`src/rtl/vliw_fetch_unit_if.sv`:
```
// Instruction-memory fetch bus: valid/ready request channel plus in-order,
// one-per-request response channel.
//   imem_req_valid  master->slave  request valid
//   imem_req_ready  slave->master  request accepted
//   imem_req_addr   master->slave  bundle address
//   imem_rsp_valid  slave->master  response valid (request order)
//   imem_rsp_data   slave->master  bundle data, slot 0 in LSBs
interface vliw_fetch_unit_if #(
  parameter int unsigned ADDR_W = 32,
  parameter int unsigned DATA_W = 32
);
  logic              imem_req_valid;
  logic              imem_req_ready;
  logic [ADDR_W-1:0] imem_req_addr;
  logic              imem_rsp_valid;
  logic [DATA_W-1:0] imem_rsp_data;

  modport master (
    output imem_req_valid, imem_req_addr,
    input  imem_req_ready, imem_rsp_valid, imem_rsp_data
  );

  modport slave (
    input  imem_req_valid, imem_req_addr,
    output imem_req_ready, imem_rsp_valid, imem_rsp_data
  );
endinterface

```
`src/rtl/vliw_fetch_unit.sv`:
```
// VLIW instruction fetch stage. Issues bundle fetches to instruction memory,
// buffers responses in a FQ_DEPTH-entry fetch queue feeding decode, and
// applies exception/branch/jump redirects (queue flush + in-flight drop).
// Ports:
//   clk, reset         clock / synchronous active-high reset
//   pc_stall           hold PC, issue nothing
//   exc_valid          redirect to EXC_VECTOR (highest priority)
//   br_taken/br_target taken-branch redirect
//   jmp_valid/jmp_target jump redirect (lowest priority)
//   imem               fetch bus (master side)
//   bundle_valid/bundle_data/bundle_pc  head-of-queue bundle to decode
//   dec_ready          decode consumes the head bundle
module vliw_fetch_unit #(
  parameter int unsigned       ADDR_W     = 32,
  parameter int unsigned       SLOTS      = 2,
  parameter int unsigned       SLOT_W     = 16,
  parameter int unsigned       FQ_DEPTH   = 4,
  parameter logic [ADDR_W-1:0] RESET_PC   = '0,
  parameter logic [ADDR_W-1:0] EXC_VECTOR = 'h8
) (
  input  logic                      clk,
  input  logic                      reset,
  input  logic                      pc_stall,
  input  logic                      exc_valid,
  input  logic                      br_taken,
  input  logic [ADDR_W-1:0]         br_target,
  input  logic                      jmp_valid,
  input  logic [ADDR_W-1:0]         jmp_target,
  vliw_fetch_unit_if.master         imem,
  output logic                      bundle_valid,
  output logic [SLOTS*SLOT_W-1:0]   bundle_data,
  output logic [ADDR_W-1:0]         bundle_pc,
  input  logic                      dec_ready
);
  localparam int unsigned       DATA_W = SLOTS * SLOT_W;
  localparam int unsigned       PTR_W  = $clog2(FQ_DEPTH);
  localparam int unsigned       CNT_W  = PTR_W + 1;
  localparam logic [ADDR_W-1:0] BB_INC = ADDR_W'(DATA_W / 8);

  logic [ADDR_W-1:0] fetchPc, rspPc, redirTgt;
  logic [CNT_W-1:0]  occ, inflight, dropCnt;
  logic [CNT_W:0]    credits;
  logic [PTR_W-1:0]  wrPtr, rdPtr;
  logic [DATA_W-1:0] fqData [FQ_DEPTH];
  logic [ADDR_W-1:0] fqPc   [FQ_DEPTH];
  logic              redirect, reqFire, push, pop;

  always_comb begin
    redirect = exc_valid | br_taken | jmp_valid;
    if (exc_valid)     redirTgt = EXC_VECTOR;
    else if (br_taken) redirTgt = br_target;
    else               redirTgt = jmp_target;

    // Queued plus in-flight bundles never exceed the queue size, so every
    // response is guaranteed a free entry.
    credits = {1'b0, occ} + {1'b0, inflight};
    imem.imem_req_valid = !reset && !pc_stall && !redirect &&
                          (credits < (CNT_W+1)'(FQ_DEPTH));
    imem.imem_req_addr  = fetchPc;
    reqFire = imem.imem_req_valid & imem.imem_req_ready;

    // Responses belonging to the pre-redirect stream are discarded.
    push = imem.imem_rsp_valid & !redirect & (dropCnt == '0);

    bundle_valid = !reset && (occ != '0) && !redirect;
    bundle_data  = fqData[rdPtr];
    bundle_pc    = fqPc[rdPtr];
    pop          = bundle_valid & dec_ready;
  end

  always_ff @(posedge clk) begin
    if (reset) begin
      fetchPc  <= RESET_PC;
      rspPc    <= RESET_PC;
      occ      <= '0;
      inflight <= '0;
      dropCnt  <= '0;
      wrPtr    <= '0;
      rdPtr    <= '0;
    end else if (redirect) begin
      fetchPc  <= redirTgt;
      rspPc    <= redirTgt;
      occ      <= '0;
      wrPtr    <= '0;
      rdPtr    <= '0;
      // Nothing issues on a redirect cycle; everything still outstanding
      // after this cycle's response (if any) must be dropped.
      inflight <= inflight - CNT_W'(imem.imem_rsp_valid);
      dropCnt  <= inflight - CNT_W'(imem.imem_rsp_valid);
    end else begin
      if (reqFire) fetchPc <= fetchPc + BB_INC;
      inflight <= inflight + CNT_W'(reqFire) - CNT_W'(imem.imem_rsp_valid);
      if (imem.imem_rsp_valid && dropCnt != '0) dropCnt <= dropCnt - CNT_W'(1);
      if (push) begin
        wrPtr <= wrPtr + PTR_W'(1);
        rspPc <= rspPc + BB_INC;
      end
      if (pop) rdPtr <= rdPtr + PTR_W'(1);
      occ <= occ + CNT_W'(push) - CNT_W'(pop);
    end
  end

  always_ff @(posedge clk) begin
    if (!reset && push) begin
      fqData[wrPtr] <= imem.imem_rsp_data;
      fqPc[wrPtr]   <= rspPc;
    end
  end
endmodule

```
`src/flat_wrapper.sv`:
```
// flat-port wrapper written by rule: the top's interface ports become plain ports
module vliw_fetch_unit_flat 
#(
  parameter int unsigned       ADDR_W     = 32,
  parameter int unsigned       SLOTS      = 2,
  parameter int unsigned       SLOT_W     = 16,
  parameter int unsigned       FQ_DEPTH   = 4,
  parameter logic [ADDR_W-1:0] RESET_PC   = '0,
  parameter logic [ADDR_W-1:0] EXC_VECTOR = 'h8
)
  (clk, reset, pc_stall, exc_valid, br_taken, br_target, jmp_valid, jmp_target, bundle_valid, bundle_data, bundle_pc, dec_ready, imem_imem_req_valid, imem_imem_req_addr, imem_imem_req_ready, imem_imem_rsp_valid, imem_imem_rsp_data);
  vliw_fetch_unit_if #(.ADDR_W(ADDR_W), .DATA_W(32)) imem_i ();
  input  logic clk;
  input  logic reset;
  input  logic pc_stall;
  input  logic exc_valid;
  input  logic br_taken;
  input  logic [ADDR_W-1:0] br_target;
  input  logic jmp_valid;
  input  logic [ADDR_W-1:0] jmp_target;
  output logic bundle_valid;
  output logic [SLOTS*SLOT_W-1:0] bundle_data;
  output logic [ADDR_W-1:0] bundle_pc;
  input  logic dec_ready;
  output wire logic [$bits(imem_i.imem_req_valid)-1:0] imem_imem_req_valid;
  output wire logic [$bits(imem_i.imem_req_addr)-1:0] imem_imem_req_addr;
  input wire logic [$bits(imem_i.imem_req_ready)-1:0] imem_imem_req_ready;
  input wire logic [$bits(imem_i.imem_rsp_valid)-1:0] imem_imem_rsp_valid;
  input wire logic [$bits(imem_i.imem_rsp_data)-1:0] imem_imem_rsp_data;
  assign imem_imem_req_valid = imem_i.imem_req_valid;
  assign imem_imem_req_addr = imem_i.imem_req_addr;
  assign imem_i.imem_req_ready = imem_imem_req_ready;
  assign imem_i.imem_rsp_valid = imem_imem_rsp_valid;
  assign imem_i.imem_rsp_data = imem_imem_rsp_data;
  vliw_fetch_unit #(.ADDR_W(ADDR_W), .SLOTS(SLOTS), .SLOT_W(SLOT_W), .FQ_DEPTH(FQ_DEPTH), .RESET_PC(RESET_PC), .EXC_VECTOR(EXC_VECTOR)) u_core (.clk(clk), .reset(reset), .pc_stall(pc_stall), .exc_valid(exc_valid), .br_taken(br_taken), .br_target(br_target), .jmp_valid(jmp_valid), .jmp_target(jmp_target), .imem(imem_i), .bundle_valid(bundle_valid), .bundle_data(bundle_data), .bundle_pc(bundle_pc), .dec_ready(dec_ready));
endmodule
```
`config.mk`:
```
export PLATFORM = ihp-sg13g2
export DESIGN_NAME = vliw_fetch_unit_flat
export DESIGN_NICKNAME = d
export VERILOG_FILES = /design/src/rtl/vliw_fetch_unit_if.sv /design/src/rtl/vliw_fetch_unit.sv /design/src/flat_wrapper.sv
export SDC_FILE = /design/constraint.sdc
export NUM_CORES = 1
export LEC_CHECK = 0
export ABC_AREA = 1
export BUFFER_PORTS_ARGS = -buffer_cell sg13g2_buf_2
export CAP_MARGIN = 20
export CORE_MARGIN = 20
export CORE_UTILIZATION = 36
export DETAILED_ROUTE_END_ITERATION = 8
export PLACE_DENSITY_LB_ADDON = 0.12
export SYNTH_ARGS = -nofsm -noshare
export SYNTH_HDL_FRONTEND = slang
export SYNTH_SLANG_ARGS = --single-unit
```
`constraint.sdc`:
```
create_clock -name clk -period 2.75 [get_ports clk]
set_clock_uncertainty 0.15 [all_clocks]
set_input_delay 0.1375 -clock clk [delete_from_list [all_inputs] [get_ports clk]]
set_output_delay 0.1375 -clock clk [all_outputs]
set_load 0.02 [all_outputs]
```
# Word-level counts from Yosys, hierarchy flattened
# Memory sizes are Yosys's and may differ from the RTL's. A register that Yosys moved wholly into a read port is not among the register bits.
# Index checks and enable logic that the tools add are counted.
[totals] reg_bits=77 mem_bits_rw=256 word_cells=59 memories=2
[classes] addsub=11 magnitude_cmp=1 n_mux=15 bitwise=6 reduce_logical=17
[memory_table] name="u_core.fqData" depth=4 word_bits=32 rd=1 rd_ports_with_merged_regs=1 wr=1 line_no="vliw_fetch_unit.sv:44" source="logic [DATA_W-1:0] fqData [FQ_DEPTH];"
[memory_table] name="u_core.fqPc" depth=4 word_bits=32 rd=1 rd_ports_with_merged_regs=1 wr=1 line_no="vliw_fetch_unit.sv:45" source="logic [ADDR_W-1:0] fqPc [FQ_DEPTH];"
[ops] operator="$mux 32" count=6
[ops] operator="$add 32x3->32 const B" count=2
[ops] operator="$mux 3" count=3
[ops] operator="$sub 3x1->3" count=3
[ops] operator="$mux 2" count=4
[ops] operator="$logic_and 1x1->1" count=7
[ops] operator="$add 3x1->3" count=2
[ops] operator="$reduce_bool 2->1" count=3
[ops] operator="$reduce_bool 3->1" count=2
[ops] operator="$add 2x1->2 const B" count=2
[ops] operator="$add 3x3->4" count=1
[ops] operator="$and 1x1->1" count=4
[ops] operator="$lt 4x3->1 const B" count=1
[ops] operator="$logic_not 1->1" count=3
[ops] operator="$logic_not 3->1" count=1
[ops] operator="$sub 3x1->3 const B" count=1
[ops] operator="$mux 1" count=2
[ops] operator="$or 1x1->1" count=2
[ops] operator="$reduce_or 2->1" count=1

# Logic depth before layout (Yosys ltp)
# Gate-level depths: netlist of run 1.
[depth] ltp_word=9 depth_mapped=16 ltp_nobuf=16

# Worst setup path before layout of run 1
# No wires, ideal clock.
[synth_path] kind="flip-flop to flip-flop" start="register u_core.fetchPc[3] (netlist: u_core.imem.imem_req_addr[3])" end="register u_core.fetchPc[31] (netlist: u_core.imem.imem_req_addr[31])" setup_ns=0.122 arrival_time_ns=2.066 required_ns=2.478 path_slack_ns=0.411 stages_incl_launch_ff=15 path_buffers=0 synth_period_minus_slack_ns=2.339 cell_sequence="dfrbpq_1 nand2_2 nor3_2 nand4_1 nor3_2 nand4_1 nor3_2 nand4_1 nor3_2 nand4_1 nor3_2 nand3_1 nand2b_2 nand3_1 a21oi_2"
[synth_via] elab_chain_len=3
[synth_rtl] item="from (decl)" line_no="vliw_fetch_unit.sv:40" source="logic [ADDR_W-1:0] fetchPc, rspPc, redirTgt;"
[synth_rtl] item="from (signal assigned)" line_no="vliw_fetch_unit.sv:81" source="fetchPc <= redirTgt;"
[synth_rtl] item="from (signal assigned)" line_no="vliw_fetch_unit.sv:91" source="if (reqFire) fetchPc <= fetchPc + BB_INC;"
[synth_rtl] item="$add 32x3->32" line_no="vliw_fetch_unit.sv:91"
[synth_rtl] item="$mux 32" line_no="vliw_fetch_unit.sv:91"
[synth_rtl] item="$mux 32" line_no="vliw_fetch_unit.sv:80" source="end else if (redirect) begin"
# Every way passes these cells. The select of a mux whose other input is x is not followed.
# A chain may end at the register's enable or synchronous reset.

# Worst setup path in the final report of run 1
# Same ends and word-level chain as after synthesis.

==> results of run 1 <==
[cell type report]
cell class	count	area share (%)
timing repair buffer	461	10.9
clock buffer	58	6.92
tie	333	6.41
inverter	141	2.06
sequential	333	43.3
multi-input combinational	1330	30.4
[placed cells by master (no fill, tap or decap), types with 3 or more instances in the layout]
cell type	netlist	routed
sg13g2_buf_4	1	4
sg13g2_and2_1	5	5
sg13g2_nand2_1	474	474
sg13g2_buf_1	142	209
sg13g2_nor2_1	63	63
sg13g2_nor2b_1	14	14
sg13g2_nand4_1	10	10
sg13g2_buf_2	0	209
sg13g2_mux2_1	4	4
sg13g2_o21ai_1	335	335
sg13g2_a221oi_1	9	9
sg13g2_a22oi_1	68	68
sg13g2_nor3_1	12	12
sg13g2_nand2b_1	12	12
sg13g2_dlygate4sd3_1	0	39
sg13g2_nand2_2	3	3
sg13g2_inv_1	138	138
sg13g2_tiehi	1	333
sg13g2_nand3_1	26	26
sg13g2_nor3_2	10	10
sg13g2_xnor2_1	6	6
sg13g2_buf_16	0	57
sg13g2_a21oi_1	271	271
sg13g2_dfrbpq_1	333	333
[worst register-to-register path, stage by stage (launching register included)]
cell	delay, ns
sg13g2_dfrbpq_1	0.22
sg13g2_nand2_2	0.11
sg13g2_nor3_2	0.12
sg13g2_nand4_1	0.17
sg13g2_nor3_2	0.12
sg13g2_nand4_1	0.23
sg13g2_nor3_2	0.15
sg13g2_nand4_1	0.13
sg13g2_buf_2	0.12
sg13g2_nor3_2	0.08
sg13g2_nand4_1	0.17
sg13g2_nor3_2	0.24
sg13g2_nand3_1	0.18
sg13g2_nand2b_2	0.05
sg13g2_nand3_1	0.09
sg13g2_a21oi_2	0.07
[sequential cells by signal (all words and copies together) (netlist names), named ones only]
register / flops
u_core.fqData: 128
u_core.fqPc: 128
u_core.imem.imem_req_addr: 31
u_core.rspPc: 31
u_core.dropCnt: 3
u_core.inflight: 3
u_core.occ: 3
u_core.rdPtr: 2
u_core.wrPtr: 2
[timing repair]
action / 4_1_cts / 5_1_grt
endpoints found under the setup margin: 0 / 5
endpoints found under the hold margin: 137 / 0
hold buffers: 39 / 0
setup buffers: 0 / 5
[per-stage QoR]
stage / std cells / setup WS, ns
floorplan: 2280 / 0.411
finish: 2656 / 0.213
global placement: 2554 / 0.304
CTS: 2651 / 0.166
detailed placement: 2554 / 0.180
global route: 2656 / -0.00500
[routing by layer]
layer,GRT usage [%],vias up,share of wire (%)
Metal3,14.2,144,48
Metal1,-,7881,-
Metal2,18.5,6600,50
Metal5,0,-,0
Metal4,0.0199,0,1.2
[logic make-up (layout without fill, tap and decap cells)]
| kind of cell | after synthesis | after routing | share of synthesized area (%) |
|---|---|---|---|
| AO/OA/AOI/OAI | 686 | 686 | 21.6 |
| XOR/XNOR | 7 | 7 | 0.343 |
| buffers and inverters | 284 | 660 | 6.15 |
| flip-flops | 333 | 333 | 55.1 |
| multiplexers | 4 | 4 | 0.245 |
| other | 1 | 333 | 0.0245 |
| AND/OR/NAND/NOR | 633 | 633 | 16.5 |
[worst max-delay path by stage]
stage	start	slack (ns)	endpoint
after floorplan	u_core.imem.imem_req_addr[3]	0.41	u_core.imem.imem_req_addr[31]
after global placement	u_core.imem.imem_req_addr[3]	0.30	u_core.imem.imem_req_addr[31]
after detailed placement	u_core.imem.imem_req_addr[3]	0.18	u_core.imem.imem_req_addr[31]
after CTS	u_core.imem.imem_req_addr[3]	0.17	u_core.imem.imem_req_addr[31]
after global routing	u_core.imem.imem_req_addr[3]	-0.005	u_core.imem.imem_req_addr[31]
final	u_core.imem.imem_req_addr[3]	0.21	u_core.imem.imem_req_addr[31]
[power groups by stage]
stage / clock network [W] / registers [W] / logic, W
finish: 0.00454 / 0.00702 / 0.000981
global route: 0.00479 / 0.00704 / 0.00110
CTS: 0.00461 / 0.00703 / 0.000995
detailed placement: 0 / 0.00708 / 0.000956
global placement: 0 / 0.00708 / 0.000949
floorplan: 0 / 0.00706 / 0.000556
==> flow_summary.yaml, run 1 <==
run_status:
  outcome: "complete, no violations"
synth:
  netlist_top_cells_area: "sg13g2_dfrbpq_1 55%, sg13g2_nand2_1 12%, sg13g2_o21ai_1 10%"
  post_synth_inst_count: 1948
  synth_top_cells_by_count: "474 x sg13g2_nand2_1, 335 x sg13g2_o21ai_1, 333 x sg13g2_dfrbpq_1"
  synth.yosys.seq_area_share_pct: 55.1
  yosysWarnings: 1
  synthesized_flop_and_latch_total: 333
  synth_top_cell_area_share_pct: 55.1
  avgSynthCellArea_sq_um: 15.2
  yosysTopAreaCell: "sg13g2_dfrbpq_1"
  netlist_area_sq_um: 29600
  ys_types: 29
  dominant_cell_by_count_in_the_synthesized_netlist: "sg13g2_nand2_1"
  ys.flop_type: "sg13g2_dfrbpq_1"
cells_and_area:
  antenna_cells: 0
  drive_gt1_share_pct: 11.0
  num-fill-cells: 4959
  fin_util_pct: 46.4
  multi_input_comb_area_sq_um: 11500
  areaGrowthSynthToFinish_pct: 27.3
  regArea_sq_um: 16300
  postLayoutCellArea_sq_um: 37700
  finish.net_count: 2756
clock_tree:
  clock-root-buffer: "sg13g2_buf_16"
  worst_skew_pair.late_latency_ns: 0.28
  clock_sinks: 333
  cts_max_path_buffers: 3
  tritoncts_clock_tree: "done"
  clk_transition_reported_paths_ns: 0.03
  post_cts_resized: 0
  h-tree-depth: 3
  cts_buffers: 51
sta:
  timing.final.crit_period_ns: 2.54
  max-slew-margin-rel_pct: 89.3
  setup_viol: 0
  fmax_mhz: 394
  setup_total_negative_slack_ns: 0
  fin_worst_hold_slack_ns: 0.0426
  period_share_pct: 92.2
  fanout_violations: 0
  rsz0062_at_grt: "true"
  finalHoldViolations: 0
  timing_worst_slew_pin_value_ns: 0.268
  slew_viol_final: 0
global_route:
  global_route.usage.total_pct: 8.08
  grt.overflow.total: 0
  grt_first_pass_wirelength_microns: 103000
  grt_pass1_vias: 15300
  initial_antenna_violation_count: 0
  grt_max_degree: 9
critical_path:
  reg2regPathDepth: 15
  cp_num_cells: 15
  cp_slowest_cell: "sg13g2_nor3_2"
  timing.critical_path.fanout_max: 7
  crit_path_top_cell_by_count: "sg13g2_nor3_2"
  setup_slack_of_the_most_critical_reg_to_reg_path_ns: 0.21
  timing_worst_setup_path_type: "flip-flop to flip-flop"
  critPathRequiredTime_ns: 2.75
  path_cells: "nand2_2, nor3_2, nand4_1, nor3_2, nand4_1, nor3_2, nand4_1, buf_2, nor3_2, nand4_1, nor3_2, nand3_1, nand2b_2, nand3_1, a21oi_2"
  r2r_start: "u_core.imem.imem_req_addr[3]"
  max_stage_delay_ns: 0.24
  data_arrival_critical_path_ns: 2.54
  critical_path.startpoint_type: "flip-flop"
  rr_endpoint: "u_core.imem.imem_req_addr[31]"
  critPathCaptureType: "flip-flop"
  category_of_cells_accounting_for_the_largest_share_of_critical_path_delay: "simple AND/OR/NAND/NOR gates"
  cp_num_buf_inv: 1
power:
  leakagePower_nw: 2890
  power_density_relative_to_cell_area_nw_per_um2: 333
  internal-power_w: 0.0103
  comb_power_share_pct: 7.8
  power.net_switching_w: 0.00221
  share_seq_of_total_power_pct: 56.0
  irDropWorstVdd_v: 0.0118
  switching_share_pct: 17.6
  totalPowerFinal_w: 0.0125
  share_clk_of_total_power_pct: 36.2
drt:
  drt_iter0_markers: 549
  routed-wl-metal3_microns: 32400
  total_iterations_of_the_first_detailed_routing_run: 4
  route.detailed.wl_per_inst_microns: 25.1
  drc_errors: 0
  vias: 14600
  drt.antenna.violating_nets: 0
  routedLengthmetal2_microns: 33600
  metal4_length_microns: 787
  routed_via_density: 5.51
  drt-total-wl_microns: 66700
floorplanning:
  floorplan.initialDensity_pct: 36.4
  tapCellCount: 0
  die_height_microns: 327
  num_rows: 75
  die_w_microns: 327
  num_io_pins: 203
  die-area_sq_um: 107000
  floorplan.core_area_sq_um: 81200
place:
  place_hpwl_microns: 52700
  gpl.final_weighted_congestion: 0.572
  placedInstanceArea_sq_um: 34400
  io_buffer_count: 202
worst_hold_path:
  worst_hold_path.num_cells: 5
  hold_path.startpoint: "jmp_target[14]"
  hold_class: "input port to flip-flop"
  worstHoldEndpoint: "u_core.imem.imem_req_addr[14]"
job:
  max_cap_viol_count: 0
No activity file was read; power rests on OpenSTA's default activity.
==> run 2: changes to the inputs <==
--- a/config.mk
+++ b/config.mk
@@ -14,2 +14,3 @@
 export PLACE_DENSITY_LB_ADDON = 0.12
+export RECOVER_POWER = 50
 export SYNTH_ARGS = -nofsm -noshare
--- a/constraint.sdc
+++ b/constraint.sdc
@@ -4,2 +4,2 @@
 set_output_delay 0.1375 -clock clk [all_outputs]
-set_load 0.02 [all_outputs]
+set_load 0.01 [all_outputs]
==> run 2 against run 1 <==
Clock power about the same. Critical path type unchanged. Total power decreased by 0.71%. Highest routed layer unchanged. Non-clock buffer count increased by 6. Cell area decreased by 0.23%. First-iteration DRC count decreased by 9.8%. Critical endpoint unchanged.
==> flow_summary.yaml, run 2 (synthesized netlist as in run 1, its figures left out) <==
sta:
  slew_viol_final: 0
  finalHoldViolations: 0
  timing_worst_slew_pin_value_ns: 0.384
  setup_viol: 0
  period_share_pct: 91.9
  rsz0062_at_grt: "true"
  fmax_mhz: 396
  worst_setup_slack_after_layout_ns: 0.223
  setup_total_negative_slack_ns: 0
  fanout_violations: 0
  max-slew-margin-rel_pct: 84.7
  timing.final.crit_period_ns: 2.53
power:
  irDropWorstVdd_v: 0.0203
  power_density_relative_to_cell_area_nw_per_um2: 331
  leakagePower_nw: 2910
  totalPowerFinal_w: 0.0125
cells_and_area:
  num-fill-cells: 4922
  mostFrequentLayoutCells: "474 x sg13g2_nand2_1, 335 x sg13g2_o21ai_1, 333 x sg13g2_dfrbpq_1, 333 x sg13g2_tiehi, 271 x sg13g2_a21oi_1"
  areaGrowthSynthToFinish_pct: 27.0
  drive_gt1_share_pct: 8.94
  mostFrequentLayoutCell: "sg13g2_nand2_1"
  antenna_cells: 0
  largest_registers: "u_core.fqData (128), u_core.fqPc (128)"
  finish.net_count: 2762
  multi_input_comb_area_sq_um: 11500
  regArea_sq_um: 16300
critical_path:
  reg2regPathDepth: 14
  timing_worst_setup_path_type: "flip-flop to flip-flop"
  setup_slack_of_the_most_critical_reg_to_reg_path_ns: 0.22
  critical_path.startpoint_type: "flip-flop"
  cp_slowest_cell: "sg13g2_nand4_1"
  critPathCaptureType: "flip-flop"
  r2r_start: "u_core.imem.imem_req_addr[3]"
  cp_num_cells: 14
  max_stage_delay_ns: 0.25
  crit_path_top_cell_by_count: "sg13g2_nor3_2"
  path_cells: "nand2_2, nor3_2, nand4_1, nor3_2, nand4_1, nor3_2, nand4_1, nor3_2, nand4_1, nor3_2, nand3_1, nand2b_2, nand3_1, a21oi_2"
  category_of_cells_accounting_for_the_largest_share_of_critical_path_delay: "simple AND/OR/NAND/NOR gates"
  rr_endpoint: "u_core.imem.imem_req_addr[31]"
  timing.critical_path.fanout_max: 7
  cp_num_buf_inv: 0
  critPathRequiredTime_ns: 2.76
  data_arrival_critical_path_ns: 2.53
drt:
  vias: 14800
  route.detailed.wl_per_inst_microns: 25.1
  drt.antenna.violating_nets: 0
  routed_via_density: 5.55
  drt_iter0_markers: 495
  total_iterations_of_the_first_detailed_routing_run: 4
  drc_errors: 0
  drt-total-wl_microns: 66900
clock_tree:
  tritoncts_clock_tree: "done"
  clock-root-buffer: "sg13g2_buf_16"
  worst_skew_pair.late_latency_ns: 0.28
  post_cts_resized: 0
  h-tree-depth: 3
  cts_buffers: 51
  clk_transition_reported_paths_ns: 0.02
  cts_max_path_buffers: 3
  clock_sinks: 333
worst_hold_path:
  worst_hold_path.num_cells: 5
  hold_class: "input port to flip-flop"
  hold_path.startpoint: "jmp_target[6]"
  worstHoldEndpoint: "u_core.rspPc[6]"
place:
  place_hpwl_microns: 53000
  place_ws_ns: 0.222
  io_buffer_count: 202
  gpl.final_weighted_congestion: 0.572
global_route:
  global_route.usage.total_pct: 8.08
  grt.overflow.total: 0
  grt_pass1_vias: 15300
  initial_antenna_violation_count: 0
  grt_first_pass_wirelength_microns: 103000
  grt_max_degree: 9
floorplanning:
  num_io_pins: 203
  floorplan.core_area_sq_um: 81200
  num_rows: 75
  die_w_microns: 327
  floorplan.initialDensity_pct: 36.4
  tapCellCount: 0
  die_height_microns: 327
  die-area_sq_um: 107000
run_status:
  outcome: "complete, no violations"
job:
  max_cap_viol_count: 0
[run 2: changes by cell type in the layout (fill, tap and decap cells not counted)]
cell                  previous run  this run
sg13g2_buf_2                   209       159
sg13g2_buf_1                   209       270
sg13g2_dlygate4sd3_1            39        38
sg13g2_buf_4                     4         0
[run 2: through the flow]
stage               utilization (%)  instances  area [sq um]  hold slack (ns)
floorplan                         -       2280         32000            0.118
global placement               42.4       2560         34400            0.128
detailed placement             42.4       2560         34400            0.131
CTS                            46.4       2656         37700           0.0169
global route                   46.3       2662         37600           0.0387
finish                         46.3       2662         37600           0.0507
[run 2: timing repair]
| item | 4_1_cts | 5_1_grt |
|---|---|---|
| hold buffers | 38 | 0 |
| setup buffers | 0 | 6 |
| endpoints found under the setup margin | 0 | 5 |
| endpoints found under the hold margin | 135 | 0 |
[run 2: power breakdown]
group          total, W  internal (W)  switching (W)
clock network   0.00454       0.00304        0.00150
logic          0.000890      0.000358       0.000532
registers       0.00702       0.00692       0.000103
total            0.0125        0.0103        0.00214
[run 2: worst max-delay path by stage]
stage                               endpoint                    startpoint  slack, ns
2_1_floorplan  u_core.imem.imem_req_addr[31]  u_core.imem.imem_req_addr[3]       0.45
3_3_place_gp   u_core.imem.imem_req_addr[31]  u_core.imem.imem_req_addr[3]       0.32
3_5_place_dp                u_core.rspPc[29]               u_core.rspPc[2]       0.22
4_1_cts        u_core.imem.imem_req_addr[31]  u_core.imem.imem_req_addr[3]       0.22
5_1_grt                     u_core.rspPc[30]               u_core.rspPc[2]      -0.01
6_report       u_core.imem.imem_req_addr[31]  u_core.imem.imem_req_addr[3]       0.22
[run 2: worst min-delay path, stage by stage]
cell and delay [ns]:
sg13g2_buf_2 0.06, sg13g2_nand2_1 0.04, sg13g2_a21oi_1 0.06, sg13g2_inv_1 0.07, sg13g2_a21oi_1 0.07
[run 2: area by class of cell]
| cell class | count | area share [%] |
|---|---|---|
| clock buffers | 58 | 6.94 |
| inverters | 141 | 2.07 |
| multi-input cells | 1330 | 30.5 |
| flip-flops and latches | 333 | 43.4 |
| tie cells | 333 | 6.43 |
| repair buffers | 467 | 10.7 |
[run 2: layer usage]
layer   GRT usage, %  part of all wire [%]  vias to the layer above  wire length (microns)
Metal1             -                     -                     7902                      -
Metal5             0                     0                        -                      0
Metal3          14.5                    49                      183                  33100
Metal4             0                   1.6                        0                   1070
Metal2          18.2                    49                     6682                  32800
==> run 3: changes to the inputs <==
Settings changed: CELL_PAD_IN_SITES_DETAIL_PLACEMENT from default to 1, CELL_PAD_IN_SITES_GLOBAL_PLACEMENT from default to 1, CTS_BUF_LIST from default to sg13g2_buf_2 sg13g2_buf_4 sg13g2_buf_8.
==> run 3 against run 2 <==
Routed wire length grew 5.4%. Sequential cell count is the same. Count of clock-buffer cells in the layout shrank 1. Total power shrank 14%. Worst hold slack lost 0.021 ns. Largest cell class unchanged. Non-clock buffer count grew 12. Sequential power is essentially flat. Register-to-register slack lost 0.03 ns. Global-route usage grew 0.41 points. Sequential share of layout area grew 1.4 points. Highest routed layer unchanged. Core utilization shrank 1.4 points.
==> flow_summary.yaml, run 3 (synthesized netlist as in run 1, its figures left out) <==
sta:
  finalHoldViolations: 0
  rsz0062_at_grt: "false"
  setup_total_negative_slack_ns: 0
  setup_viol: 0
  max-slew-margin-rel_pct: 76.5
  timing.final.crit_period_ns: 2.56
  fin_worst_hold_slack_ns: 0.0298
  timing_worst_slew_pin_value_ns: 0.589
  period_share_pct: 93.1
  fmax_mhz: 390
  slew_viol_final: 0
  fanout_violations: 0
cells_and_area:
  stdcell_count: 2676
  mostFrequentLayoutCells: "474 x sg13g2_nand2_1, 335 x sg13g2_o21ai_1, 333 x sg13g2_dfrbpq_1, 333 x sg13g2_tiehi, 304 x sg13g2_buf_1"
  num-fill-cells: 5820
  finish.net_count: 2774
  drive_gt1_share_pct: 7.77
  multi_input_comb_area_sq_um: 11500
  largest_registers: "u_core.fqData (128), u_core.fqPc (128)"
  areaGrowthSynthToFinish_pct: 23.1
  mostFrequentLayoutCell: "sg13g2_nand2_1"
  antenna_cells: 0
  regArea_sq_um: 16300
critical_path:
  timing.critical_path.fanout_max: 5
  data_arrival_critical_path_ns: 2.60
  critPathRequiredTime_ns: 2.79
  critPathCaptureType: "flip-flop"
  critical_path.startpoint_type: "flip-flop"
  timing_worst_setup_path_type: "flip-flop to flip-flop"
worst_hold_path:
  hold_class: "input port to flip-flop"
drt:
  drc_errors: 0
  route.detailed.wl_per_inst_microns: 26.4
  vias: 14800
  drt.antenna.violating_nets: 0
  drt_iter0_markers: 622
  total_iterations_of_the_first_detailed_routing_run: 5
  routed_via_density: 5.51
  drt-total-wl_microns: 70500
floorplanning:
  tapCellCount: 0
  num_rows: 75
  floorplan.core_area_sq_um: 81200
  die_w_microns: 327
  die_height_microns: 327
  die-area_sq_um: 107000
  floorplan.initialDensity_pct: 36.4
  num_io_pins: 203
clock_tree:
  worst_skew_pair.late_latency_ns: 0.31
  clock-root-buffer: "sg13g2_buf_8"
  clock_sinks: 333
  h-tree-depth: 3
  tritoncts_clock_tree: "done"
  cts_max_path_buffers: 3
  clk_transition_reported_paths_ns: 0.04
  cts_buffers: 51
  post_cts_resized: 0
global_route:
  grt.overflow.total: 0
  grt_max_degree: 9
  grt_first_pass_wirelength_microns: 108000
  global_route.usage.total_pct: 8.49
  initial_antenna_violation_count: 0
  grt_pass1_vias: 16000
power:
  leakagePower_nw: 2700
  power_density_relative_to_cell_area_nw_per_um2: 292
  irDropWorstVdd_v: 0.00858
  totalPowerFinal_w: 0.0107
place:
  gpl.final_weighted_congestion: 0.560
  io_buffer_count: 202
  place_hpwl_microns: 56100
  dpl.cell_count: 2560
run_status:
  outcome: "complete, no violations"
job:
  max_cap_viol_count: 0
run 3: cell count changes in the layout (fill, tap and decap cells not counted):
cell                  before  now
sg13g2_nor3_1             12   13
sg13g2_buf_16             57    0
sg13g2_dlygate4sd3_1      38   44
sg13g2_buf_8               1   57
sg13g2_buf_2             159  128
sg13g2_buf_4               0    3
sg13g2_buf_1             270  304
sg13g2_nor3_2             10    9
sg13g2_inv_1             138  141
run 3: metal layers:
layer	routed length, microns	track usage, %
Metal5	0	0
Metal3	32400	14.1
Metal2	37600	20.5
Metal4	530	0
run 3: cell type report:
type	instances	share of cell area, %
multi-input cells	1330	31.4
flip-flops and latches	333	44.8
clock buffers	57	3.69
tie cells	333	6.63
repair buffers	479	11.3
clock inverters	3	0.0448
inverters	141	2.13
run 3: final timing paths:
path	startpoint	end	slack, ns	cells past startpoint
worst max-delay path	u_core.imem.imem_req_addr[3]	u_core.imem.imem_req_addr[28]	0.19	17
worst min-delay path	jmp_target[10]	u_core.imem.imem_req_addr[10]	0.03	5
worst max register to register	u_core.imem.imem_req_addr[3]	u_core.imem.imem_req_addr[28]	0.19	17
worst min register to register	u_core.fqData[0][11]	u_core.fqData[0][11]	0.14	2
run 3: critical path: stages, from the launching register on:
cell and delay, ns:
sg13g2_dfrbpq_1 0.21, sg13g2_nand2_2 0.09, sg13g2_nor3_2 0.12, sg13g2_nand4_1 0.19
sg13g2_nor3_2 0.12, sg13g2_nand4_1 0.23, sg13g2_nor3_2 0.15, sg13g2_nand4_1 0.14
sg13g2_buf_2 0.11, sg13g2_nor3_2 0.09, sg13g2_nand4_1 0.13, sg13g2_buf_2 0.13
sg13g2_nor3_2 0.16, sg13g2_buf_1 0.12, sg13g2_nand2_1 0.08, sg13g2_nand2b_1 0.06
sg13g2_nand3_1 0.07, sg13g2_a21oi_1 0.07
run 3: report_power, final:
group          switching [W]  total, W  internal (W)
combinational       0.000533  0.000869      0.000336
clock                0.00126   0.00279       0.00153
sequential          0.000100   0.00701       0.00691
total                0.00189    0.0107       0.00877
run 3: timing repair:
| action | CTS | global route |
|---|---|---|
| setup buffers | 0 | 12 |
| hold buffers | 44 | 0 |
| setup endpoints to repair | 0 | 12 |
| endpoints found under the hold margin | 144 | 0 |
run 3: per-stage QoR:
step	setup slack [ns]	util [%]	cell area (sq um)
6_report	0.189	44.9	36500
5_1_grt	0.00202	44.9	36500
4_1_cts	0.0562	45.0	36500
3_5_place_dp	0.0753	42.4	34500
3_3_place_gp	0.157	42.4	34500
2_1_floorplan	0.452	-	32000
